This run uses the ASAP7 PDK with modified .lib files. The gates' delay, capacitance and power values were changed, so the results differ from those of the original ASAP7. The other PDK files (.lef, .gds, wire RC) are unchanged.

$ cat config.mk
export PLATFORM = asap7
export DESIGN_NAME = column_sum_vnu_flat
export DESIGN_NICKNAME = d
export VERILOG_FILES = /design/src/rtl/ldpc_pkg.sv /design/src/rtl/column_sum_vnu_if.sv /design/src/rtl/llr_sat_addsub.sv /design/src/rtl/column_sum_vnu.sv /design/src/flat_wrapper.sv
export SDC_FILE = /design/constraint.sdc
export NUM_CORES = 1
export LEC_CHECK = 0
export ABC_AREA = 1
export BC_NLDM_LIB_FILES = /design/modified/asap7sc7p5t_AO_RVT_FF_nldm_211120.lib /design/modified/asap7sc7p5t_INVBUF_RVT_FF_nldm_220122.lib /design/modified/asap7sc7p5t_OA_RVT_FF_nldm_211120.lib /design/modified/asap7sc7p5t_SIMPLE_RVT_FF_nldm_211120.lib /design/modified/asap7sc7p5t_SEQ_RVT_FF_nldm_220123.lib
export BUFFER_PORTS_ARGS = -buffer_cell BUFx2_ASAP7_75t_R
export CAP_MARGIN = 20
export CORE_ASPECT_RATIO = 1.25
export CORE_MARGIN = 2
export CORE_UTILIZATION = 30
export CORNER = BC
export DETAILED_ROUTE_END_ITERATION = 6
export GPL_ROUTABILITY_DRIVEN = 1
export GPL_TIMING_DRIVEN = 0
export PLACE_DENSITY = 0.56
export SLEW_MARGIN = 40
export SYNTH_ARGS = -nofsm -noshare
export SYNTH_HDL_FRONTEND = slang
export SYNTH_SLANG_ARGS = --single-unit
$ cat constraint.sdc
# times in ps, capacitances in fF
create_clock -name clk -period 580 [get_ports clk]
set_clock_uncertainty 20 [all_clocks]
set_input_delay 58 -clock clk [delete_from_list [all_inputs] [get_ports clk]]
set_output_delay 58 -clock clk [all_outputs]
set_load 0.5 [all_outputs]
$ cat src/rtl/ldpc_pkg.sv
// ldpc_pkg
// Shared definitions for the LDPC variable-node datapath.
//   - default LLR width and binary-point position
//   - FSM state encoding for the column-sum variable-node unit
//   - clog2 / index-width helpers usable in constant expressions
//   - sat(): symmetric two's-complement clamp to +/-(2^(w-1)-1)
package ldpc_pkg;

    localparam int LLR_W_DEF    = 16;
    localparam int LLR_FRAC_DEF = 8;

    typedef enum logic [1:0] {
        ST_IDLE  = 2'd0,
        ST_ACCUM = 2'd1,
        ST_EMIT  = 2'd2
    } vnu_state_t;

    function automatic int clog2(input int n);
        int r;
        int v;
        r = 0;
        v = 1;
        while (v < n) begin
            v = v * 2;
            r = r + 1;
        end
        return r;
    endfunction

    // ext_idx must be at least one bit wide, even for a degree-1 column.
    function automatic int idx_width(input int dv);
        return (clog2(dv) > 1) ? clog2(dv) : 1;
    endfunction

    // Symmetric clamp: the most negative code -2^(w-1) is never produced,
    // so negating a saturated value can never overflow downstream.
    function automatic logic signed [63:0] sat(input logic signed [63:0] v, input int w);
        logic signed [63:0] lim;
        lim = (64'sd1 <<< (w - 1)) - 64'sd1;
        if (v > lim) begin
            return lim;
        end
        if (v < -lim) begin
            return -lim;
        end
        return v;
    endfunction

endpackage

$ cat src/rtl/column_sum_vnu_if.sv
// column_sum_vnu_if
// Bundles the column request, result and extrinsic-message stream of the
// variable-node unit.
//   master (producer/consumer side): drives start, llr_ch, r_in, ext_ready
//   slave  (the unit):               drives busy, sum, hard_bit, ext_valid,
//                                    ext_idx, ext_out, done
// r_in is flattened: message r0 occupies bits [W-1:0].
interface column_sum_vnu_if
    import ldpc_pkg::*;
#(
    parameter int W  = LLR_W_DEF,
    parameter int DV = 3
) ();

    localparam int IDX_W = idx_width(DV);

    logic                    start;
    logic signed [W-1:0]     llr_ch;
    logic        [DV*W-1:0]  r_in;
    logic                    busy;
    logic signed [W-1:0]     sum;
    logic                    hard_bit;
    logic                    ext_valid;
    logic                    ext_ready;
    logic        [IDX_W-1:0] ext_idx;
    logic signed [W-1:0]     ext_out;
    logic                    done;

    modport master (
        output start, llr_ch, r_in, ext_ready,
        input  busy, sum, hard_bit, ext_valid, ext_idx, ext_out, done
    );

    modport slave (
        input  start, llr_ch, r_in, ext_ready,
        output busy, sum, hard_bit, ext_valid, ext_idx, ext_out, done
    );

endinterface

$ cat src/rtl/llr_sat_addsub.sv
// llr_sat_addsub
// ACC_W-wide add or subtract with both the full-width result and a
// symmetrically saturated W-bit tap.
//   i_a, i_b : signed ACC_W operands
//   i_sub    : 0 -> a + b, 1 -> a - b
//   o_res    : full-precision result (ACC_W, never overflows for our ranges)
//   o_sat    : result clamped to +/-(2^(W-1)-1)
module llr_sat_addsub
    import ldpc_pkg::*;
#(
    parameter int W     = LLR_W_DEF,
    parameter int ACC_W = LLR_W_DEF + 3
) (
    input  logic signed [ACC_W-1:0] i_a,
    input  logic signed [ACC_W-1:0] i_b,
    input  logic                    i_sub,
    output logic signed [ACC_W-1:0] o_res,
    output logic signed [W-1:0]     o_sat
);

    logic signed [ACC_W-1:0] w_res;
    logic signed [63:0]      w_wide;

    always_comb begin
        w_res  = i_sub ? (i_a - i_b) : (i_a + i_b);
        w_wide = {{(64 - ACC_W){w_res[ACC_W-1]}}, w_res};
        o_sat  = W'(sat(w_wide, W));
    end

    assign o_res = w_res;

endmodule

$ cat src/rtl/column_sum_vnu.sv
// column_sum_vnu
// Variable-node processor for one LDPC column of degree DV.
// A column is accepted on start, the channel LLR plus DV check messages are
// accumulated one per cycle, the saturated posterior (sum) and its sign
// (hard_bit) are registered, and then the DV extrinsic messages
// sat(acc - r_i) are streamed out under ext_valid/ext_ready.
//   clk : rising-edge clock
//   clr : asynchronous active-high reset (aborts any column in flight)
//   bus : column_sum_vnu_if slave modport (request, results, ext stream)
// FRAC only documents the binary point of the LLRs; the datapath is
// integer throughout.
module column_sum_vnu
    import ldpc_pkg::*;
#(
    parameter int W    = LLR_W_DEF,
    parameter int FRAC = LLR_FRAC_DEF,
    parameter int DV   = 3
) (
    input logic             clk,
    input logic             clr,
    column_sum_vnu_if.slave bus
);

    localparam int               IDX_W    = idx_width(DV);
    // One guard bit per doubling of the DV+1 terms plus one spare, so the
    // accumulation and the later subtraction can never wrap.
    localparam int               ACC_W    = W + clog2(DV + 1) + 1;
    localparam logic [IDX_W-1:0] LAST_IDX = IDX_W'(DV - 1);

    vnu_state_t              r_state;
    vnu_state_t              w_state_nxt;
    logic [IDX_W-1:0]        r_idx;
    logic signed [ACC_W-1:0] r_acc;
    logic signed [W-1:0]     r_msg [DV];
    logic signed [W-1:0]     r_sum;
    logic                    r_hard;
    logic                    r_done;

    logic                    w_accept;
    logic                    w_xfer;
    logic                    w_last;
    logic                    w_emit;
    logic signed [W-1:0]     w_msg;
    logic signed [ACC_W-1:0] w_msg_ext;
    logic signed [ACC_W-1:0] w_llr_ext;
    logic signed [ACC_W-1:0] w_acc_sum;
    logic signed [W-1:0]     w_acc_sat;
    logic signed [ACC_W-1:0] w_ext_unused;
    logic signed [W-1:0]     w_ext_sat;
    logic [31:0]             w_frac_unused;

    assign w_frac_unused = FRAC;

    assign w_msg     = r_msg[r_idx];
    assign w_msg_ext = {{(ACC_W - W){w_msg[W-1]}}, w_msg};
    assign w_llr_ext = {{(ACC_W - W){bus.llr_ch[W-1]}}, bus.llr_ch};
    assign w_last    = (r_idx == LAST_IDX);
    assign w_emit    = (r_state == ST_EMIT);

    // Accumulate path: next acc, and its saturated tap which becomes sum on
    // the last accumulate cycle.
    llr_sat_addsub #(.W(W), .ACC_W(ACC_W)) u_acc_path (
        .i_a   (r_acc),
        .i_b   (w_msg_ext),
        .i_sub (1'b0),
        .o_res (w_acc_sum),
        .o_sat (w_acc_sat)
    );

    // Extrinsic path: posterior minus the message currently being returned.
    llr_sat_addsub #(.W(W), .ACC_W(ACC_W)) u_ext_path (
        .i_a   (r_acc),
        .i_b   (w_msg_ext),
        .i_sub (1'b1),
        .o_res (w_ext_unused),
        .o_sat (w_ext_sat)
    );

    always_ff @(posedge clk or posedge clr) begin
        if (clr) begin
            r_state <= ST_IDLE;
        end else begin
            r_state <= w_state_nxt;
        end
    end

    always_comb begin
        w_state_nxt = r_state;
        w_accept    = 1'b0;
        w_xfer      = 1'b0;
        case (r_state)
            ST_IDLE: begin
                if (bus.start) begin
                    w_accept    = 1'b1;
                    w_state_nxt = ST_ACCUM;
                end
            end
            ST_ACCUM: begin
                if (w_last) begin
                    w_state_nxt = ST_EMIT;
                end
            end
            ST_EMIT: begin
                if (bus.ext_ready) begin
                    w_xfer = 1'b1;
                    if (w_last) begin
                        w_state_nxt = ST_IDLE;
                    end
                end
            end
            default: w_state_nxt = ST_IDLE;
        endcase
    end

    always_ff @(posedge clk or posedge clr) begin
        if (clr) begin
            r_idx  <= '0;
            r_acc  <= '0;
            r_sum  <= '0;
            r_hard <= 1'b0;
            r_done <= 1'b0;
            for (int i = 0; i < DV; i++) begin
                r_msg[i] <= '0;
            end
        end else begin
            r_done <= 1'b0;
            if (w_accept) begin
                r_acc <= w_llr_ext;
                r_idx <= '0;
                for (int i = 0; i < DV; i++) begin
                    r_msg[i] <= bus.r_in[i*W +: W];
                end
            end else if (r_state == ST_ACCUM) begin
                r_acc <= w_acc_sum;
                if (w_last) begin
                    r_idx  <= '0;
                    r_sum  <= w_acc_sat;
                    r_hard <= w_acc_sat[W-1];
                end else begin
                    r_idx <= r_idx + 1'b1;
                end
            end else if (w_xfer) begin
                if (w_last) begin
                    r_idx  <= '0;
                    r_done <= 1'b1;
                end else begin
                    r_idx <= r_idx + 1'b1;
                end
            end
        end
    end

    assign bus.busy      = (r_state != ST_IDLE);
    assign bus.sum       = r_sum;
    assign bus.hard_bit  = r_hard;
    assign bus.ext_valid = w_emit;
    assign bus.ext_idx   = r_idx;
    // Forced to zero outside EMIT so an idle or reset unit shows no stale value.
    assign bus.ext_out   = w_emit ? w_ext_sat : '0;
    assign bus.done      = r_done;

endmodule

$ cat src/flat_wrapper.sv
// flat-port wrapper written by rule: the top's interface ports become plain ports
module column_sum_vnu_flat import ldpc_pkg::*;
#(
    parameter int W    = LLR_W_DEF,
    parameter int FRAC = LLR_FRAC_DEF,
    parameter int DV   = 3
)
  (clk, clr, bus_start, bus_llr_ch, bus_r_in, bus_ext_ready, bus_busy, bus_sum, bus_hard_bit, bus_ext_valid, bus_ext_idx, bus_ext_out, bus_done);
  column_sum_vnu_if #(.W(W), .DV(DV)) bus_i ();
  input logic clk;
  input logic clr;
  input wire logic [$bits(bus_i.start)-1:0] bus_start;
  input wire logic [$bits(bus_i.llr_ch)-1:0] bus_llr_ch;
  input wire logic [$bits(bus_i.r_in)-1:0] bus_r_in;
  input wire logic [$bits(bus_i.ext_ready)-1:0] bus_ext_ready;
  output wire logic [$bits(bus_i.busy)-1:0] bus_busy;
  output wire logic [$bits(bus_i.sum)-1:0] bus_sum;
  output wire logic [$bits(bus_i.hard_bit)-1:0] bus_hard_bit;
  output wire logic [$bits(bus_i.ext_valid)-1:0] bus_ext_valid;
  output wire logic [$bits(bus_i.ext_idx)-1:0] bus_ext_idx;
  output wire logic [$bits(bus_i.ext_out)-1:0] bus_ext_out;
  output wire logic [$bits(bus_i.done)-1:0] bus_done;
  assign bus_i.start = bus_start;
  assign bus_i.llr_ch = bus_llr_ch;
  assign bus_i.r_in = bus_r_in;
  assign bus_i.ext_ready = bus_ext_ready;
  assign bus_busy = bus_i.busy;
  assign bus_sum = bus_i.sum;
  assign bus_hard_bit = bus_i.hard_bit;
  assign bus_ext_valid = bus_i.ext_valid;
  assign bus_ext_idx = bus_i.ext_idx;
  assign bus_ext_out = bus_i.ext_out;
  assign bus_done = bus_i.done;
  column_sum_vnu #(.W(W), .FRAC(FRAC), .DV(DV)) u_core (.clk(clk), .clr(clr), .bus(bus_i));
endmodule
$ cat asap7_excerpts/config.mk
# Excerpt of asap7/config.mk
# A value set with ?= is a default, which the design's own settings replace.
export DONT_USE_CELLS          = *x1p*_ASAP7* *xp*_ASAP7*
export DONT_USE_CELLS          += SDF* ICG*
export IO_PLACER_H             ?= M4
export IO_PLACER_V             ?= M5
export PLACE_DENSITY ?= 0.60
export MIN_ROUTING_LAYER       ?= M2
export MIN_CLK_ROUTING_LAYER   ?= M4
export MAX_ROUTING_LAYER       ?= M7
$ cat asap7_excerpts/tech.lef
# Excerpt of asap7/lef/asap7_tech_1x_201209.lef
LAYER M1
  TYPE ROUTING ;
  DIRECTION VERTICAL ;
  PITCH 0.036 ;
  WIDTH 0.018 ;
END M1
LAYER M2
  TYPE ROUTING ;
  DIRECTION HORIZONTAL ;
  WIDTH 0.018 ;
  PITCH 0.045 0.036 ;
END M2
LAYER M3
  TYPE ROUTING ;
  DIRECTION VERTICAL ;
  PITCH 0.036 ;
  WIDTH 0.018 ;
END M3
LAYER M4
  TYPE ROUTING ;
  DIRECTION HORIZONTAL ;
  PITCH 0.048 ;
  WIDTH 0.024 ;
END M4
LAYER M5
  TYPE ROUTING ;
  DIRECTION VERTICAL ;
  PITCH 0.048 ;
  WIDTH 0.024 ;
END M5
LAYER M6
  TYPE ROUTING ;
  DIRECTION HORIZONTAL ;
  PITCH 0.064 ;
  WIDTH 0.032 ;
END M6
LAYER M7
  TYPE ROUTING ;
  DIRECTION VERTICAL ;
  PITCH 0.064 ;
  WIDTH 0.032 ;
  TYPE ROUTING ;
  DIRECTION VERTICAL ;
END M7
# Excerpt of asap7/lef/asap7sc7p5t_28_R_1x_220121a.lef
SITE asap7sc7p5t
  CLASS CORE ;
  SIZE 0.054 BY 0.270 ;
END asap7sc7p5t
$ cat asap7_excerpts/setRC.tcl
# Excerpt of asap7/setRC.tcl
# Resistance in kohm and capacitance in fF, per um of wire. Final timing uses extracted values instead.
set_layer_rc -layer M2 -resistance 4.62311E-02 -capacitance 1.84542E-01
set_layer_rc -layer M3 -resistance 3.63251E-02 -capacitance 1.53955E-01
set_layer_rc -layer M4 -resistance 2.03083E-02 -capacitance 1.89434E-01
set_layer_rc -layer M5 -resistance 1.93005E-02 -capacitance 1.71593E-01
set_layer_rc -layer M6 -resistance 1.18619E-02 -capacitance 1.76146E-01
set_layer_rc -layer M7 -resistance 1.25311E-02 -capacitance 1.47030E-01
set_wire_rc -signal -resistance 3.23151E-02 -capacitance 1.73323E-01
set_wire_rc -clock -resistance 5.13971E-02 -capacitance 1.44549E-01
$ cat asap7_excerpts/modified/cells.lib
/* modified .lib: these are not the original PDK's values */
/* Excerpt of the modified library that the flow read. It holds, for a selection of cell families,
   the type with the most total area after synthesis (run 1). Some cells of the worst setup path
   after layout (run 1) are included. Some of that path's arcs have their delay table, with only the
   index points near the path's slews and loads. Where several tables fit an arc's edges, the
   slowest sets its delay; tables that set no delay on this path are left out. The other tables are
   samples, cut to their first index points. Units and nominal conditions, the same in each file,
   are given once. Everything else is left out. */
/* /design/modified/asap7sc7p5t_AO_RVT_FF_nldm_211120.lib (modified) */
library (asap7sc7p5t_AO_RVT_FF_nldm_211120) {
  delay_model : table_lookup;
  capacitive_load_unit (1,ff);
  leakage_power_unit : "1pW";
  time_unit : "1ps";
  voltage_unit : "1V";
  input_threshold_pct_fall : 50;
  input_threshold_pct_rise : 50;
  nom_voltage : 0.77;
  output_threshold_pct_fall : 50;
  output_threshold_pct_rise : 50;
  slew_lower_threshold_pct_fall : 10;
  slew_lower_threshold_pct_rise : 10;
  slew_upper_threshold_pct_fall : 90;
  slew_upper_threshold_pct_rise : 90;
  lu_table_template (delay_template_7x7_x1) {
    variable_1 : input_net_transition;
    variable_2 : total_output_net_capacitance;
  }
  cell (AO21x1_ASAP7_75t_R) {
    area : 0.08748;
    leakage_power () {
      value : 145.167;
    }
    pin (Y) {
      direction : output;
      function : "(A1 * A2) + (B)";
      timing () {
        related_pin : "A1";
        timing_sense : positive_unate;
        timing_type : combinational;
        cell_rise (delay_template_7x7_x1) {
          index_1 ("5, 10");
          index_2 ("0.72, 1.44, 2.88");
          values ( \
            "13.7822, 16.3247, 20.8787", \
            "14.7635, 17.3102, 21.8581" \
          );
        }
      }
    }
    pin (A1) {
      direction : input;
      capacitance : 0.465006;
      rise_capacitance : 0.465006;
      fall_capacitance : 0.458698;
    }
    pin (A2) {
      direction : input;
      capacitance : 0.47563;
      rise_capacitance : 0.47563;
      fall_capacitance : 0.475501;
    }
    pin (B) {
      direction : input;
      capacitance : 0.475847;
      rise_capacitance : 0.470113;
      fall_capacitance : 0.475847;
    }
  }
}
/* /design/modified/asap7sc7p5t_INVBUF_RVT_FF_nldm_220122.lib (modified) */
library (asap7sc7p5t_INVBUF_RVT_FF_nldm_211120) {
  lu_table_template (delay_template_7x7_x1) {
    variable_1 : input_net_transition;
    variable_2 : total_output_net_capacitance;
  }
  cell (BUFx2_ASAP7_75t_R) {
    area : 0.0729;
    leakage_power () {
      value : 120.03;
    }
    pin (Y) {
      direction : output;
      function : "A";
      timing () {
        related_pin : "A";
        timing_sense : positive_unate;
        timing_type : combinational;
        cell_fall (delay_template_7x7_x1) {
          index_1 ("5, 10, 20");
          index_2 ("1.44, 2.88");
          values ( \
            "10.984, 12.7965", \
            "12.3271, 14.141", \
            "14.8901, 16.7111" \
          );
        }
      }
    }
    pin (A) {
      direction : input;
      capacitance : 0.490486;
      rise_capacitance : 0.490486;
      fall_capacitance : 0.4902;
    }
  }
  cell (INVx1_ASAP7_75t_R) {
    area : 0.04374;
    leakage_power () {
      value : 33.9208;
    }
    pin (Y) {
      direction : output;
      function : "!A";
    }
    pin (A) {
      direction : input;
      capacitance : 0.594833;
      rise_capacitance : 0.5948;
      fall_capacitance : 0.594833;
    }
  }
  cell (INVx2_ASAP7_75t_R) {
    area : 0.05832;
    pin (Y) {
      direction : output;
      function : "!A";
      timing () {
        related_pin : "A";
        timing_sense : negative_unate;
        timing_type : combinational;
        cell_rise (delay_template_7x7_x1) {
          index_1 ("20, 40");
          index_2 ("2.88, 5.76, 11.52");
          values ( \
            "8.10929, 11.404, 16.8976", \
            "10.7648, 15.2353, 21.8472" \
          );
        }
      }
    }
    pin (A) {
      direction : input;
      capacitance : 1.14879;
      rise_capacitance : 1.14796;
      fall_capacitance : 1.14879;
    }
  }
}
/* /design/modified/asap7sc7p5t_OA_RVT_FF_nldm_211120.lib (modified) */
library (asap7sc7p5t_OA_RVT_FF_nldm_211120) {
  lu_table_template (delay_template_7x7_x1) {
    variable_1 : input_net_transition;
    variable_2 : total_output_net_capacitance;
  }
  cell (OAI21x1_ASAP7_75t_R) {
    area : 0.11664;
    leakage_power () {
      value : 162.087;
    }
    pin (Y) {
      direction : output;
      function : "(!A1 * !A2) + (!B)";
      timing () {
        related_pin : "A1";
        timing_sense : negative_unate;
        timing_type : combinational;
        cell_rise (delay_template_7x7_x1) {
          index_1 ("5, 10, 20");
          index_2 ("0.72, 1.44, 2.88");
          values ( \
            "7.85282, 9.82624, 13.6444", \
            "9.40341, 11.3459, 15.1757", \
            "11.9912, 14.3937, 18.4962" \
          );
        }
      }
    }
    pin (A1) {
      direction : input;
      capacitance : 1.40031;
      rise_capacitance : 1.40031;
      fall_capacitance : 1.38416;
    }
    pin (A2) {
      direction : input;
      capacitance : 1.21918;
      rise_capacitance : 1.2177;
      fall_capacitance : 1.21918;
    }
    pin (B) {
      direction : input;
      capacitance : 1.55815;
      rise_capacitance : 1.55745;
      fall_capacitance : 1.55815;
    }
  }
}
/* /design/modified/asap7sc7p5t_SIMPLE_RVT_FF_nldm_211120.lib (modified) */
library (asap7sc7p5t_SIMPLE_RVT_FF_nldm_250407) {
  lu_table_template (delay_template_7x7) {
    variable_1 : input_net_transition;
    variable_2 : total_output_net_capacitance;
  }
  power_lut_template (power_template_7x7) {
    variable_1 : input_transition_time;
    variable_2 : total_output_net_capacitance;
  }
  cell (AND3x1_ASAP7_75t_R) {
    area : 0.08748;
    cell_leakage_power : 98.0131;
    leakage_power () {
      value : 98.0131;
    }
    pin (Y) {
      direction : output;
      function : "(A * B * C)";
      timing () {
        related_pin : "A";
        timing_sense : positive_unate;
        timing_type : combinational;
        cell_rise (delay_template_7x7) {
          index_1 ("5, 10, 20");
          index_2 ("0.72, 1.44");
          values ( \
            "12.6672, 14.7259", \
            "13.677, 15.7243", \
            "15.6788, 17.7368" \
          );
        }
      }
    }
    pin (A) {
      direction : input;
      capacitance : 0.692521;
      rise_capacitance : 0.691567;
      fall_capacitance : 0.692521;
    }
    pin (B) {
      direction : input;
      capacitance : 0.649194;
      rise_capacitance : 0.649194;
      fall_capacitance : 0.637353;
    }
    pin (C) {
      direction : input;
      capacitance : 0.684142;
      rise_capacitance : 0.684142;
      fall_capacitance : 0.671487;
    }
  }
  cell (FAx1_ASAP7_75t_R) {
    area : 0.20412;
    cell_leakage_power : 154.156;
    leakage_power () {
      value : 154.156;
    }
    pin (CON) {
      direction : output;
      function : "(!A * !B) + (!A * !CI) + (!B * !CI)";
      timing () {
        related_pin : "CI";
        timing_sense : negative_unate;
        timing_type : combinational;
        when : "(!A * B)";
        cell_rise (delay_template_7x7) {
          index_1 ("10, 20, 40");
          index_2 ("1.44, 2.88");
          values ( \
            "21.6286, 30.3981", \
            "25.1525, 33.931", \
            "31.9327, 41.2334" \
          );
        }
      }
    }
    pin (SN) {
      direction : output;
      function : "(A * B * !CI) + (A * !B * CI) + (!A * B * CI) + (!A * !B * !CI)";
    }
    pin (A) {
      direction : input;
      capacitance : 1.79809;
      rise_capacitance : 1.79809;
      fall_capacitance : 1.79643;
    }
    pin (B) {
      direction : input;
      capacitance : 1.97294;
      rise_capacitance : 1.97006;
      fall_capacitance : 1.97294;
    }
    pin (CI) {
      direction : input;
      capacitance : 1.45314;
      rise_capacitance : 1.45116;
      fall_capacitance : 1.45314;
    }
  }
  cell (NAND2x1_ASAP7_75t_R) {
    area : 0.08748;
    cell_leakage_power : 111.725;
    leakage_power () {
      value : 111.725;
    }
    pin (Y) {
      direction : output;
      function : "(!A) + (!B)";
      internal_power () {
        related_pin : "B";
        rise_power (power_template_7x7) {
          index_1 ("5, 10");
          index_2 ("0.72, 1.44");
          values ( \
            "0.150215, 0.164234", \
            "0.137005, 0.149168" \
          );
        }
      }
    }
    pin (A) {
      direction : input;
      capacitance : 0.809235;
      rise_capacitance : 0.809235;
      fall_capacitance : 0.783983;
    }
    pin (B) {
      direction : input;
      capacitance : 0.810412;
      rise_capacitance : 0.809205;
      fall_capacitance : 0.810412;
    }
  }
  cell (NAND2x2_ASAP7_75t_R) {
    area : 0.1458;
    pin (Y) {
      direction : output;
      function : "(!A) + (!B)";
      timing () {
        related_pin : "A";
        timing_sense : negative_unate;
        timing_type : combinational;
        cell_fall (delay_template_7x7) {
          index_1 ("5, 10, 20");
          index_2 ("1.44, 2.88, 5.76");
          values ( \
            "3.66805, 4.65207, 6.57235", \
            "4.20682, 5.30219, 7.25413", \
            "4.91076, 6.17546, 8.39832" \
          );
        }
      }
    }
    pin (A) {
      direction : input;
      capacitance : 1.57432;
      rise_capacitance : 1.57432;
      fall_capacitance : 1.52714;
    }
    pin (B) {
      direction : input;
      capacitance : 1.66632;
      rise_capacitance : 1.66346;
      fall_capacitance : 1.66632;
    }
  }
  cell (NOR2x1_ASAP7_75t_R) {
    area : 0.08748;
    cell_leakage_power : 66.9744;
    leakage_power () {
      value : 66.9744;
    }
    pin (Y) {
      direction : output;
      function : "(!A * !B)";
      internal_power () {
        related_pin : "B";
        rise_power (power_template_7x7) {
          index_1 ("5, 10");
          index_2 ("0.72, 1.44");
          values ( \
            "0.571121, 0.58432", \
            "0.556447, 0.567393" \
          );
        }
      }
    }
    pin (A) {
      direction : input;
      capacitance : 0.838869;
      rise_capacitance : 0.810618;
      fall_capacitance : 0.838869;
    }
    pin (B) {
      direction : input;
      capacitance : 0.850226;
      rise_capacitance : 0.850226;
      fall_capacitance : 0.848717;
    }
  }
  cell (NOR2x2_ASAP7_75t_R) {
    area : 0.1458;
    pin (Y) {
      direction : output;
      function : "(!A * !B)";
      timing () {
        related_pin : "A";
        timing_sense : negative_unate;
        timing_type : combinational;
        cell_fall (delay_template_7x7) {
          index_1 ("5, 10, 20");
          index_2 ("5.76, 11.52");
          values ( \
            "9.2679, 14.4256", \
            "10.4478, 15.6211", \
            "12.8348, 18.0466" \
          );
        }
      }
    }
    pin (A) {
      direction : input;
      capacitance : 1.6234;
      rise_capacitance : 1.56986;
      fall_capacitance : 1.6234;
    }
    pin (B) {
      direction : input;
      capacitance : 1.71447;
      rise_capacitance : 1.71447;
      fall_capacitance : 1.71122;
    }
  }
  cell (OR2x2_ASAP7_75t_R) {
    area : 0.08748;
    cell_leakage_power : 128.159;
    leakage_power () {
      value : 128.159;
    }
    pin (Y) {
      direction : output;
      function : "(A) + (B)";
      timing () {
        related_pin : "B";
        timing_sense : positive_unate;
        timing_type : combinational;
        cell_fall (delay_template_7x7) {
          index_1 ("5, 10, 20");
          index_2 ("1.44, 2.88");
          values ( \
            "9.735, 11.2034", \
            "10.6294, 12.1004", \
            "12.4469, 13.9097" \
          );
        }
      }
    }
    pin (A) {
      direction : input;
      capacitance : 0.57986;
      rise_capacitance : 0.567126;
      fall_capacitance : 0.57986;
    }
    pin (B) {
      direction : input;
      capacitance : 0.577762;
      rise_capacitance : 0.577762;
      fall_capacitance : 0.577186;
    }
  }
  cell (TIEHIx1_ASAP7_75t_R) {
    area : 0.04374;
    cell_leakage_power : 1.59132;
    leakage_power () {
      value : 1.59132;
    }
    pin (H) {
      direction : output;
      function : "1";
    }
  }
  cell (XOR2x2_ASAP7_75t_R) {
    area : 0.16038;
    cell_leakage_power : 205.036;
    leakage_power () {
      value : 205.036;
    }
    pin (Y) {
      direction : output;
      function : "(A * !B) + (!A * B)";
      timing () {
        related_pin : "A";
        timing_sense : non_unate;
        timing_type : combinational;
        cell_rise (delay_template_7x7) {
          index_1 ("5, 10, 20");
          index_2 ("1.44, 2.88, 5.76");
          values ( \
            "20.8891, 23.227, 27.2067", \
            "22.216, 24.5576, 28.5365", \
            "24.5237, 26.8672, 30.8486" \
          );
        }
      }
    }
    pin (A) {
      direction : input;
      capacitance : 1.01574;
      rise_capacitance : 0.937093;
      fall_capacitance : 1.01574;
    }
    pin (B) {
      direction : input;
      capacitance : 1.10337;
      rise_capacitance : 1.10337;
      fall_capacitance : 1.0967;
    }
  }
}
/* /design/modified/asap7sc7p5t_SEQ_RVT_FF_nldm_220123.lib (modified) */
library (asap7sc7p5t_SEQ_RVT_FF_nldm_220123) {
  lu_table_template (delay_template_7x7) {
    variable_1 : input_net_transition;
    variable_2 : total_output_net_capacitance;
  }
  power_lut_template (passive_power_template_7x1) {
    variable_1 : input_transition_time;
  }
  cell (DFFASRHQNx1_ASAP7_75t_R) {
    area : 0.37908;
    leakage_power () {
      value : 171.604;
    }
    pin (QN) {
      direction : output;
      function : "IQN";
      timing () {
        related_pin : "CLK";
        timing_sense : non_unate;
        timing_type : rising_edge;
        cell_fall (delay_template_7x7) {
          index_1 ("10, 20");
          index_2 ("2.88, 5.76");
          values ( \
            "38.1527, 45.7607", \
            "40.3683, 47.9767" \
          );
        }
      }
    }
    pin (CLK) {
      direction : input;
      capacitance : 0.442774;
      rise_capacitance : 0.442774;
      fall_capacitance : 0.442603;
      internal_power () {
        when : "(!D * !RESETN * !SETN * !QN)";
        rise_power (passive_power_template_7x1) {
          index_1 ("5, 10, 20");
          values ( \
            "0.217425, 0.214279, 0.211232" \
          );
        }
      }
    }
    pin (D) {
      direction : input;
      capacitance : 0.548618;
      rise_capacitance : 0.548618;
      fall_capacitance : 0.54605;
    }
    pin (RESETN) {
      direction : input;
      capacitance : 0.70656;
      rise_capacitance : 0.70656;
      fall_capacitance : 0.704267;
    }
    pin (SETN) {
      direction : input;
      capacitance : 1.02472;
      rise_capacitance : 1.02266;
      fall_capacitance : 1.02472;
    }
    ff (IQN,IQNN) {
      clear : "!SETN";
      clocked_on : "CLK";
      next_state : "!D";
      preset : "!RESETN";
    }
  }
}
# results with the modified .lib
### Cells and area after synthesis (run 1), for the excerpt's cell types

Instances and area:

| cell type | number | total area (µm²) |
|---|---|---|
| DFFASRHQNx1 | 88 | 33.359 |
| NAND2x1 | 331 | 28.956 |
| NOR2x1 | 137 | 11.985 |
| NAND2x2 | 77 | 11.227 |
| INVx1 | 187 | 8.179 |
| AO21x1 | 78 | 6.823 |
| OR2x2 | 24 | 2.100 |
| BUFx2 | 20 | 1.458 |
| OAI21x1 | 12 | 1.400 |
| NOR2x2 | 8 | 1.166 |
| INVx2 | 14 | 0.816 |
| XOR2x2 | 5 | 0.802 |
| AND3x1 | 8 | 0.700 |
| FAx1 | 1 | 0.204 |
| TIEHIx1 | 1 | 0.044 |
| types not in the excerpt (20) | 125 | 18.706 |
| total | 1116 | 127.925 |

### Worst setup path after layout (run 1), arc by arc

Extracted parasitics: loads include the wires, and delays are computed at the effective capacitance, not at the whole load.

| start of the path | value |
|---|---|
| kind | reg2out |
| clock arrival at the launching flip-flop | 33.7 ps |

Arcs:

| cell type | arc | transitions | wire delay to the input (ps) | input transition (ps) | load (fF) | cell delay (ps) | arrival at the output (ps) |
|---|---|---|---|---|---|---|---|
| DFFASRHQNx1 | CLK -> QN | rise -> fall | 0.0 | 10.7 | 4.11 | 41.4 | 75.1 |
| INVx2 | A -> Y | fall -> rise | 0.2 | 27.2 | 7.10 | 13.7 | 89.0 |
| NOR2x2 | B -> Y | rise -> fall | 0.8 | 20.2 | 10.76 | 15.4 | 105.2 |
| NAND2x1 | B -> Y | fall -> rise | 0.8 | 25.9 | 1.07 | 8.1 | 114.1 |
| NAND3x1 | B -> Y | rise -> fall | 0.1 | 9.0 | 3.84 | 8.4 | 122.6 |
| NAND2x1 | B -> Y | fall -> rise | 1.2 | 15.2 | 0.64 | 5.6 | 129.4 |
| INVx1 | A -> Y | rise -> fall | 0.0 | 7.1 | 2.45 | 6.7 | 136.1 |
| FAx1 | CI -> CON | fall -> rise | 0.2 | 10.4 | 2.22 | 26.4 | 162.8 |
| NAND2x1 | A -> Y | rise -> fall | 0.1 | 48.2 | 1.10 | 6.8 | 169.7 |
| NAND3x1 | A -> Y | fall -> rise | 0.1 | 8.3 | 3.20 | 9.8 | 179.6 |
| NAND2x1 | B -> Y | rise -> fall | 0.3 | 18.9 | 1.76 | 6.8 | 186.7 |
| OR2x2 | B -> Y | fall -> fall | 0.1 | 9.0 | 0.89 | 9.9 | 196.7 |
| NAND2x1 | A -> Y | fall -> rise | 0.1 | 3.9 | 3.95 | 10.2 | 207.0 |
| NAND3x1 | A -> Y | rise -> fall | 0.6 | 19.0 | 4.01 | 10.1 | 217.7 |
| NAND2x2 | A -> Y | fall -> rise | 0.6 | 16.3 | 2.70 | 8.5 | 226.8 |
| NAND2x1 | B -> Y | rise -> fall | 0.3 | 9.8 | 1.96 | 5.8 | 232.9 |
| NAND2x1 | B -> Y | fall -> rise | 0.1 | 8.0 | 0.92 | 5.0 | 238.1 |
| NAND2x1 | B -> Y | rise -> fall | 0.1 | 7.9 | 1.77 | 5.2 | 243.4 |
| NAND2x2 | B -> Y | fall -> rise | 0.2 | 7.3 | 6.69 | 8.6 | 252.1 |
| NOR2x2 | A -> Y | rise -> fall | 1.3 | 17.7 | 6.08 | 12.2 | 265.6 |
| NAND2x2 | B -> Y | fall -> rise | 1.2 | 16.9 | 3.09 | 8.0 | 274.8 |
| BUFx12f | A -> Y | rise -> rise | 0.2 | 15.3 | 16.23 | 13.9 | 288.9 |
| NAND2x2 | A -> Y | rise -> fall | 2.1 | 13.1 | 0.52 | 3.7 | 294.7 |
| BUFx2 | A -> Y | fall -> fall | 0.0 | 4.0 | 1.37 | 10.6 | 305.3 |

| end of the path | value |
|---|---|
| arrival | 305.5 ps |
| data required time | 502.0 ps |
| setup slack | 196.5 ps |

# results with the modified .lib
==> out/qor.csv, run 1 <==
stage,metric,value,unit
grt,grt_use_total,5.97,%
synth,synth_comb_area_leader,simple AND/OR/NAND/NOR gates,
hold_path,hold_start,u_core.bus.sum[11]$_DFFE_PP0P_,
clock_network,clk_latency,36,ps
timing,setup_tns,0,ps
clock_network,cts_buffer_depth,2,
flow_run,cap_violations,0,
synth,synthDistinctLibCells,35,
clock_network,clk_pin_slew_worst_paths,11,ps
synth,syn_avg_cell_area,0.115,um^2
routing,via_count,8723,
floorplanning,num_rows,84,
setup_path,crit_type,register to output port,
grt,grt_pass1_wl,4520,um
final_layout,multiInputGateArea,82.3,um^2
grt,globalRoute.totalOverflow,0,
timing,slew_viol_final,0,
timing,maxSlewHeadroom,74.8,%
setup_path,reg2reg_to,u_core.bus.sum[5]$_DFFE_PP0P_,
timing,rsz0062_at_grt,false,
setup_path,r2r_slack,297,ps
synth,synth_adder_area_share,0.160,%
synth,synth-seq-cells,88,
routing,wl,2960,um
routing,drc,0,
clock_network,cts_hold_buf,0,
routing,vias_per_cell,5.84,
hold_path,min_path_type,register to register,
routing,drt_iter0_markers,128,
setup_path,cp.required,502,ps
timing,finalSetupViolations,0,
timing,layout_min_cycle_time,384,ps
placed_design,routabilityCongestion,0.570,
placed_design,placement.io_buffers,105,
grt,grt_pass1_vias,8273,
synth,syn_area,128,um^2
synth,synthSimpleGateAreaFrac,53.8,%
clock_network,cts_made_buffers,9,
floorplanning,io_pins,106,
synth,synthXorXnorAreaFrac,1.01,%
clock_network,h-tree-depth,3,
routing,firstDrtPassIters,3,
synth,synth_ff_type,DFFASRHQNx1,
setup_path,cp-end-kind,output port,
clock_network,cts_tree,done,
synth,seq_area_frac_synth,26.1,%
floorplanning,dieArea,609,um^2
setup_path,arrival,306,ps
clock_network,cts_resized,0,
setup_path,startpoint,u_core.bus.ext_idx[1]$_DFFE_PP0P_,
setup_path,start_kind,register,
setup_path,endpoint,bus_ext_out[11],
synth,async_reset_ff_share,100,%
timing,hold_viol,0,
routing,ant_nets,0,
synth,netlist_instances,1116,
final_layout,drive_above_1_share,22.6,%
final_layout,seq_area,33.4,um^2
setup_path,crit_path_max_fanout,10,
synth,yosys_warnings,1,
timing,finalCritPeriodShare,66.1,%
final_layout,syn2layout_area_growth,15.2,%
floorplanning,die_x,22.5,um
timing,worst_slew_pin_slew,80.5,ps
routing,routedWlPerCell,1.98,um
setup_path,ff2ff_path_depth,22,
final_layout,fillers,2195,
final_layout,fin_nets,1390,
floorplanning,die_h,27.1,um
clock_network,post-cts-setup-buffers,0,
floorplanning,design.core.area,418,um^2
floorplanning,floorplan.initialDensity,30.6,%
setup_path,reg2reg_from,u_core.bus.ext_idx[1]$_DFFE_PP0P_,
clock_network,root_buffer,BUFx8,
outcome,status,finished clean,
grt,grt_max_degree,37,
timing,clock.fmax,2.61,GHz
synth,synth_compound_area_share,9.33,%
clock_network,cts_sinks,88,
final_layout,n_antenna_cell,0,
placed_design,post-dp-hpwl,2590,um
==> registers in the layout, summed over array words and instances (netlist names) <==
name	cells
u_core.bus.done	1
u_core.bus.sum	15
u_core.r_msg	48
u_core.bus.hard_bit	1
u_core.r_state	2
u_core.bus.ext_idx	2
u_core.r_acc	19
==> worst max-delay path, cell delays in order, from the launching register on <==
cell and delay [ps]:
DFFASRHQNx1 41, INVx2 14, NOR2x2 15, NAND2x1 8
NAND3x1 8, NAND2x1 6, INVx1 7, FAx1 26
NAND2x1 7, NAND3x1 10, NAND2x1 7, OR2x2 10
NAND2x1 10, NAND3x1 10, NAND2x2 8, NAND2x1 6
NAND2x1 5, NAND2x1 5, NAND2x2 9, NOR2x2 12
NAND2x2 8, BUFx12f 14, NAND2x2 4, BUFx2 11
==> kinds of logic after synthesis <==
family	count (synthesis)
buffers and inverters	232
adder cells (fa/ha/maj)	1
AND/OR/NAND/NOR	666
flip-flops	88
other	1
AO/OA/AOI/OAI	120
XOR/XNOR	8
==> worst min-delay path by stage <==
stage                                     endpoint  slack [ps]  cells after the start
finish              u_core.bus.sum[11]$_DFFE_PP0P_          14                      3
global route          u_core.r_msg[25]$_DFFE_PP0P_          15                      2
CTS                 u_core.bus.sum[10]$_DFFE_PP0P_          14                      3
detailed placement  u_core.bus.sum[10]$_DFFE_PP0P_          13                      3
global placement    u_core.bus.sum[10]$_DFFE_PP0P_          13                      3
floorplan           u_core.bus.sum[10]$_DFFE_PP0P_          13                      3
==> stage by stage <==
stage	cell area, um^2	utilization, %	setup slack, ps	hold slack (ps)	std cells
CTS	147	35.3	191	13.7	1493
global route	147	35.3	177	14.6	1493
floorplan	132	-	271	12.5	1203
detailed placement	145	34.7	230	13.5	1478
global placement	144	34.5	232	13.2	1476
finish	147	35.3	196	13.7	1493
==> per-layer routing <==
metal	up-vias	track usage, %	share of wire [%]	wire length [um]
M1	3654	-	-	-
M2	4744	12.2	39	1150
M3	268	13.2	53	1560
M4	57	1.98	6.0	178
M5	0	1.29	2.1	62
M6	0	0	0	0
M7	-	0	0	0
==> cells in the final DEF, fill, tap and decap left out, types with 14 or more instances in the layout <==
master       count
AO21x1          78
AO22x1          14
BUFx2          126
DFFASRHQNx1     88
INVx1          186
INVx2           15
NAND2x1        331
NAND2x2         77
NAND3x1         64
NOR2x1         137
OR2x2           24
TIEHIx1         88
==> cell usage after synthesis (2+ instances only) <==
master       instances  share of area [%]
NAND2x1            331                 23
INVx1              187                6.4
NOR2x1             137                9.4
DFFASRHQNx1         88                 26
AO21x1              78                5.3
NAND2x2             77                8.8
NAND3x1             64                8.0
OR2x2               24                1.6
BUFx2               20                1.1
AO22x1              14                1.4
INVx2               14               0.64
OAI21x1             12                1.1
AND3x1               8               0.55
AOI21x1              8               0.73
NOR2x2               8               0.91
AND2x2               6               0.41
OA21x2               5               0.40
XOR2x2               5               0.63
BUFx6f               4               0.46
NOR3x1               4               0.50
BUFx12f              3               0.62
NAND3x2              3               0.68
AOI22x1              2               0.23
OR3x1                2               0.14
XNOR2x2              2               0.25
==> final cells by class <==
class / instances / share of cell area [%]
Inverter: 203 / 6.24
Clock inverter: 3 / 0.188
Sequential cell: 88 / 22.6
Tie cell: 88 / 2.61
Clock buffer: 12 / 1.49
Tap cell: 168 / 3.32
Timing Repair Buffer: 107 / 5.63
Buffer: 29 / 2.06
Multi-Input combinational cell: 795 / 55.8
Power of run 1 is not shown: default switching activity piles up to over one toggle a cycle in this logic, so the estimate is an artifact.
==> run 2, diff against run 1 <==
Settings changed: PLACE_DENSITY 0.56 to 0.58.
Clock period 580 ps to 315 ps, I/O delays scaled along.
# results with the modified .lib
==> run 2 against run 1 <==
The run now ends with negative setup slack unresolved. Largest cell class unchanged. Highest routed layer unchanged. Worst setup slack worse by 210 ps. Design area grew 11%. Core utilization increased by 3.9 points. Critical path depth shrank 3.
==> out/qor.csv, run 2 (synthesis results as in run 1) <==
stage,metric,value,unit,change
outcome,status,"finished, violations left",,was finished clean
outcome,violations,negative setup slack,,
final_layout,fin_nets,1558,,was 1390
timing,rsz0062_at_grt,true,,was false
routing,via_count,9569,,was 8723
timing,slew_viol_final,0,,unchanged
clock_network,clk_latency,35,ps,was 36 ps
timing,hold_viol,0,,unchanged
timing,maxSlewHeadroom,81.4,%,was 74.8%
setup_path,crit_buf_inv,7,,was 4
setup_path,start_kind,register,,unchanged
setup_path,cp.required,264,ps,was 502 ps
timing,finalSetupViolations,15,,was 0
floorplanning,dieArea,609,um^2,unchanged
placed_design,placement.io_buffers,105,,unchanged
setup_path,max_stage_delay,35,ps,was 41 ps
timing,setup_tns,-147,ps,was 0 ps
routing,drt_iter0_markers,137,,was 128
timing,finalCritPeriodShare,104,%,
final_layout,fillers,2205,,was 2195
flow_run,cap_violations,0,,unchanged
timing,clock.fmax,3.06,GHz,
floorplanning,die_h,27.1,um,unchanged
setup_path,slowest_stage,DFFASRHQNx1,,unchanged
routing,routedWlPerCell,1.87,um,was 1.98 um
timing,worst_slew_pin_slew,59.6,ps,was 80.5 ps
floorplanning,die_x,22.5,um,unchanged
floorplanning,io_pins,106,,unchanged
grt,use_m4,1.48,%,was 1.98%
final_layout,regMostFlops,u_core.r_msg,,unchanged
clock_network,clk_pin_slew_worst_paths,12,ps,was 11 ps
final_layout,largest_reg_flops,48,,unchanged
grt,grt_max_degree,38,,was 37
hold_path,min_path_type,input port to register,,was register to register
routing,ant_nets,0,,unchanged
setup_path,r2r_slack,25,ps,was 297 ps
routing,vias_per_cell,5.76,,was 5.84
floorplanning,design.core.area,418,um^2,unchanged
setup_path,crit_path_max_fanout,6,,was 10
setup_path,crit_path_frequent_cell,NAND2x2,,was NAND2x1
clock_network,cts_tree,done,,unchanged
clock_network,root_buffer,BUFx8,,unchanged
routing,wl,3100,um,was 2960 um
setup_path,arrival,275,ps,was 306 ps
clock_network,cts_sinks,88,,unchanged
timing,layout_min_cycle_time,326,ps,
setup_path,cp_top_family,buffers and inverters,,was simple AND/OR/NAND/NOR gates
final_layout,layout_commonest_cell,NAND2x1,,unchanged
final_layout,layout_common_cells,"NAND2x1 (316), BUFx2 (213), INVx1 (179), NOR2x1 (133), NAND2x2 (92)",,"was NAND2x1 (331), INVx1 (186), NOR2x1 (137), BUFx2 (126)"
floorplanning,num_rows,84,,unchanged
grt,grt_pass1_vias,9095,,was 8273
grt,grt.busiest_layer,M3,,unchanged
final_layout,syn2layout_area_growth,27.8,%,was 15.2%
grt,grt_use_total,6.23,%,was 5.97%
clock_network,h-tree-depth,3,,unchanged
routing,firstDrtPassIters,4,,was 3
placed_design,routabilityCongestion,0.569,,was 0.570
clock_network,cts_buffer_depth,2,,unchanged
grt,grtUsagem3,14.3,%,was 13.2%
final_layout,n_antenna_cell,0,,unchanged
placed_design,post-dp-hpwl,2570,um,was 2590 um
setup_path,crit_type,register to output port,,unchanged
grt,grt_pass1_wl,4800,um,was 4520 um
final_layout,drive_above_1_share,33.4,%,was 22.6%
grt,grtUsagem2,12.7,%,was 12.2%
setup_path,crit_chain,BUFx3 > INVx3 > NOR2x2 > BUFx6f > AOI22x1 > NAND2x2 > BUFx6f > AO21x1 > OA21x2 > NAND2x1 > INVx2 > NAND2x2 > NAND2x1 > NAND2x1 > NOR2x1 > NOR2x2 > NAND2x2 > BUFx6f > NAND2x2 > BUFx3,,was INVx2 > NOR2x2 > NAND2x1 > NAND3x1 > NAND2x1 > INVx1 > FAx1 > NAND2x1 > NAND3x1 > NAND2x1 > OR2x2 > NAND2x1 > NAND3x1 > NAND2x2 > NAND2x1 > NAND2x1 > NAND2x1 > NAND2x2 > NOR2x2 > NAND2x2 > BUFx12f > NAND2x2 > BUFx2
grt,globalRoute.totalOverflow,0,,unchanged
timing,fin_ws,-11.4,ps,was 196 ps
setup_path,cp-end-kind,output port,,unchanged
clock_network,cts_made_buffers,9,,unchanged
routing,drc,0,,unchanged
floorplanning,floorplan.initialDensity,30.6,%,unchanged
==> run 2: cell types whose count changed in the layout (fill, tap and decap cells not counted), sizes merged <==
cell / delta
BUF: +169
==> run 2: area by class of cell <==
cell class / instances / area [um^2] / area share [%]
repair buffers: 276 / 22.8 / 13.9
tie cells: 88 / 3.85 / 2.35
clock buffers: 13 / 1.95 / 1.19
well taps: 168 / 4.90 / 3.00
flip-flops and latches: 88 / 33.4 / 20.4
multi-input cells: 795 / 84.1 / 51.4
inverters: 203 / 9.39 / 5.74
clock inverters: 3 / 0.306 / 0.187
plain buffers: 28 / 2.95 / 1.80
==> run 2: worst min-delay path: stages <==
cell	delay, ps
BUFx2	9
BUFx2	10
AO21x1	15
==> run 2: metal layers <==
layer	routed length, um	vias to the layer above
M1	-	3987
M2	1180	5235
M3	1690	292
M4	164	55
M5	64	0
M6	0	0
M7	0	-
==> run 2: through the flow <==
step / hold slack, ps / cells / instance area (um^2) / setup slack, ps / util, %
6_report: 2.56 / 1662 / 164 / -11.4 / 39.2
4_1_cts: 0.338 / 1645 / 161 / -14.6 / 38.7
2_1_floorplan: 11.1 / 1203 / 132 / 32.1 / -
3_3_place_gp: 13.3 / 1476 / 144 / -6.02 / 34.5
3_5_place_dp: 13.1 / 1478 / 145 / -7.10 / 34.7
5_1_grt: 1.53 / 1662 / 164 / -25.5 / 39.2
==> run 2: repair_timing <==
action	4_1_cts	5_1_grt
gates resized for setup	54	16
endpoints found under the hold margin	71	0
cloned	3	0
pin swaps	59	20
setup endpoints to repair	16	16
hold buffers	100	0
setup buffers	48	18
==> run 2: worst paths after layout <==
path                                                   startpoint                        endpoint  cells past startpoint
worst max-delay path            u_core.bus.ext_idx[1]$_DFFE_PP0P_                  bus_ext_out[4]                     20
worst min-delay path                                 bus_r_in[36]     u_core.r_msg[4]$_DFFE_PP0P_                      3
worst max register to register  u_core.bus.ext_idx[1]$_DFFE_PP0P_   u_core.bus.sum[5]$_DFFE_PP0P_                     29
worst min register to register     u_core.bus.sum[11]$_DFFE_PP0P_  u_core.bus.sum[11]$_DFFE_PP0P_                      3
max in group asynchronous                                     clr     u_core.r_msg[4]$_DFFE_PP0P_                      6
min in group asynchronous                                     clr   u_core.bus.sum[5]$_DFFE_PP0P_                      4
Power of run 2 is left out for the same reason.
==> run 3, diff against run 2 <==
Settings changed: CELL_PAD_IN_SITES_DETAIL_PLACEMENT from default to 1, CELL_PAD_IN_SITES_GLOBAL_PLACEMENT from default to 1, PLACE_DENSITY 0.58 to 0.68.
# results with the modified .lib
==> run 3 against run 2 <==
The run still ends with negative setup slack unresolved. Worst hold slack better by 1.2 ps. Critical path depth is 2 higher. Sequential share of layout area is 0.15 points lower. Clock-buffer cell count is 2 lower. Core utilization is 0.28 points higher. Register-to-register slack worse by 8 ps. First-iteration DRC count is 40% lower. Design area is 0.72% higher. Non-clock buffer count is 4 higher. Highest routed layer is now M7.
==> out/qor.csv, run 3 (synthesis results as in run 1) <==
stage,metric,value,unit,change
outcome,status,"finished, violations left",,unchanged
outcome,violations,negative setup slack,,unchanged
routing,wl_m3,1850,um,was 1690 um
flow_run,cap_violations,0,,unchanged
grt,globalRoute.totalOverflow,0,,unchanged
setup_path,cp_top_family,simple AND/OR/NAND/NOR gates,,was buffers and inverters
routing,via_count,9624,,was 9569
setup_path,crit_chain,BUFx6f > BUFx6f > BUFx12f > NAND3x2 > NAND3x2 > FAx1 > NAND2x1 > NAND3x1 > BUFx6f > NAND3x2 > NAND2x2 > NAND2x2 > NAND2x1 > XOR2x2 > NOR3x1 > NAND2x1 > NAND2x1 > NAND2x2 > BUFx6f > NAND3x2 > NAND2x2 > BUFx3,,was BUFx3 > INVx3 > NOR2x2 > BUFx6f > AOI22x1 > NAND2x2 > BUFx6f > AO21x1 > OA21x2 > NAND2x1 > INVx2 > NAND2x2 > NAND2x1 > NAND2x1 > NOR2x1 > NOR2x2 > NAND2x2 > BUFx6f > NAND2x2 > BUFx3
timing,slew_viol_final,0,,unchanged
final_layout,regMostFlops,u_core.r_msg,,unchanged
timing,clock.fmax,3.02,GHz,was 3.06 GHz
routing,routedWlPerCell,2.02,um,was 1.87 um
setup_path,cp.required,264,ps,about the same
routing,drc,0,,unchanged
setup_path,max_stage_delay,39,ps,was 35 ps
clock_network,clk_pin_slew_worst_paths,10,ps,was 12 ps
timing,finalCritPeriodShare,105,%,was 104%
final_layout,layout_common_cells,"NAND2x1 (315), BUFx2 (214), INVx1 (184), NOR2x1 (132), NAND2x2 (93)",,"was NAND2x1 (316), BUFx2 (213), INVx1 (179), NOR2x1 (133), NAND2x2 (92)"
clock_network,root_buffer,BUFx8,,unchanged
timing,finalSetupViolations,15,,unchanged
timing,worst_slew_pin_slew,69.4,ps,was 59.6 ps
final_layout,syn2layout_area_growth,28.7,%,was 27.8%
hold_path,min_path_type,input port to register,,unchanged
final_layout,layout_commonest_cell,NAND2x1,,unchanged
final_layout,drive_above_1_share,33.8,%,was 33.4%
clock_network,h-tree-depth,3,,unchanged
clock_network,clk_latency,35,ps,about the same
floorplanning,num_rows,84,,unchanged
timing,whs,3.74,ps,was 2.56 ps
routing,wl_m4,195,um,was 164 um
clock_network,cts_sinks,88,,unchanged
final_layout,stdcell_area,165,um^2,was 164 um^2
timing,hold_viol,0,,unchanged
grt,grt_pass1_wl,5130,um,was 4800 um
floorplanning,io_pins,106,,unchanged
routing,drt_iter0_markers,82,,was 137
placed_design,post-dp-hpwl,2710,um,was 2570 um
floorplanning,design.core.area,418,um^2,unchanged
placed_design,routabilityCongestion,0.564,,was 0.569
clock_network,cts_buffer_depth,2,,unchanged
routing,wl,3360,um,was 3100 um
final_layout,utilization,39.4,%,was 39.2%
clock_network,cts_tree,done,,unchanged
routing,ant_nets,0,,unchanged
routing,firstDrtPassIters,4,,unchanged
floorplanning,die_h,27.1,um,unchanged
setup_path,arrival,280,ps,was 275 ps
setup_path,cp-end-kind,output port,,unchanged
grt,grt_max_degree,38,,unchanged
timing,fin_ws,-16.0,ps,was -11.4 ps
floorplanning,dieArea,609,um^2,unchanged
floorplanning,floorplan.initialDensity,30.6,%,unchanged
grt,grt_use_total,6.72,%,was 6.23%
timing,maxSlewHeadroom,78.3,%,was 81.4%
floorplanning,die_x,22.5,um,unchanged
setup_path,slowest_stage,DFFASRHQNx1,,unchanged
setup_path,crit_path_max_fanout,5,,was 6
final_layout,n_antenna_cell,0,,unchanged
setup_path,crit_type,register to output port,,unchanged
grt,grt_pass1_vias,9450,,was 9095
setup_path,crit_buf_inv,6,,was 7
placed_design,placement.io_buffers,105,,unchanged
placed_design,dpl_cell_area,145,um^2,unchanged
routing,wl_m2,1230,um,was 1180 um
final_layout,fin_nets,1562,,was 1558
timing,layout_min_cycle_time,331,ps,was 326 ps
routing,vias_per_cell,5.78,,was 5.76
final_layout,largest_reg_flops,48,,unchanged
setup_path,start_kind,register,,unchanged
clock_network,cts_made_buffers,9,,unchanged
timing,rsz0062_at_grt,true,,unchanged
[run 3: changes by cell type in the layout (fill, tap and decap cells not counted), sizes merged]
cell,delta
BUF,+2
[run 3: through the flow]
step / TNS [ps] / worst slack, ps / cells
2_1_floorplan: 0 / 32.1 / 1203
3_3_place_gp: -73.1 / -7.71 / 1476
3_5_place_dp: -93.9 / -9.99 / 1478
4_1_cts: -344 / -23.9 / 1622
5_1_grt: -411 / -29.3 / 1664
6_report: -205 / -16.0 / 1664
[run 3: worst reg2reg max path: cells and delay by family (launching register included)]
family / cells / stage delay (ps)
DFF: 1 / 39
buffers and inverters: 6 / 74
and+or+nand+nor: 20 / 154
[run 3: layout make-up]
type                       count  area (um^2)
buffer                        29         3.09
clock buffer                  11         2.08
clock inverter                 3        0.190
fill                        2776          253
inverter                     203         9.32
multi-input combinational    795         85.1
sequential                    88         33.4
tap                          168         4.90
tie                           88         3.85
timing repair buffer         279         22.8
[run 3: routing by layer]
metal  up-vias  part of all wire [%]  track usage, %
M1        3987                     -               -
M2        5264                    37            13.2
M3         309                    55            15.5
M4          60                   5.8            1.80
M5           2                   2.4            1.59
M6           2                 0.030          0.0202
M7           -                  0.27           0.147
[run 3: what timing repair did]
item                                    in CTS  in global routing
gates cloned                                 2                  1
gates resized for setup                     24                 45
setup buffers                               29                 41
pin swaps                                   18                 37
endpoints found under the setup margin      16                 16
hold buffers                                99                  0
hold endpoints to repair                    68                  0
[run 3: worst paths after layout]
| path | from | to | slack (ps) | cells after the start |
|---|---|---|---|---|
| worst min-delay path | bus_r_in[30] | u_core.r_msg[30]$_DFFE_PP0P_ | 4 | 3 |
| worst min register to register | u_core.bus.sum[11]$_DFFE_PP0P_ | u_core.bus.sum[11]$_DFFE_PP0P_ | 14 | 3 |
| max in group asynchronous | clr | u_core.r_msg[22]$_DFFE_PP0P_ | 200 | 6 |
| worst max-delay path | u_core.bus.ext_idx[1]$_DFFE_PP0P_ | bus_ext_out[8] | -16 | 22 |
| min in group asynchronous | clr | u_core.bus.sum[2]$_DFFE_PP0P_ | 6 | 4 |
| worst max register to register | u_core.bus.ext_idx[1]$_DFFE_PP0P_ | u_core.bus.sum[5]$_DFFE_PP0P_ | 17 | 26 |
Power of run 3 is left out for the same reason.
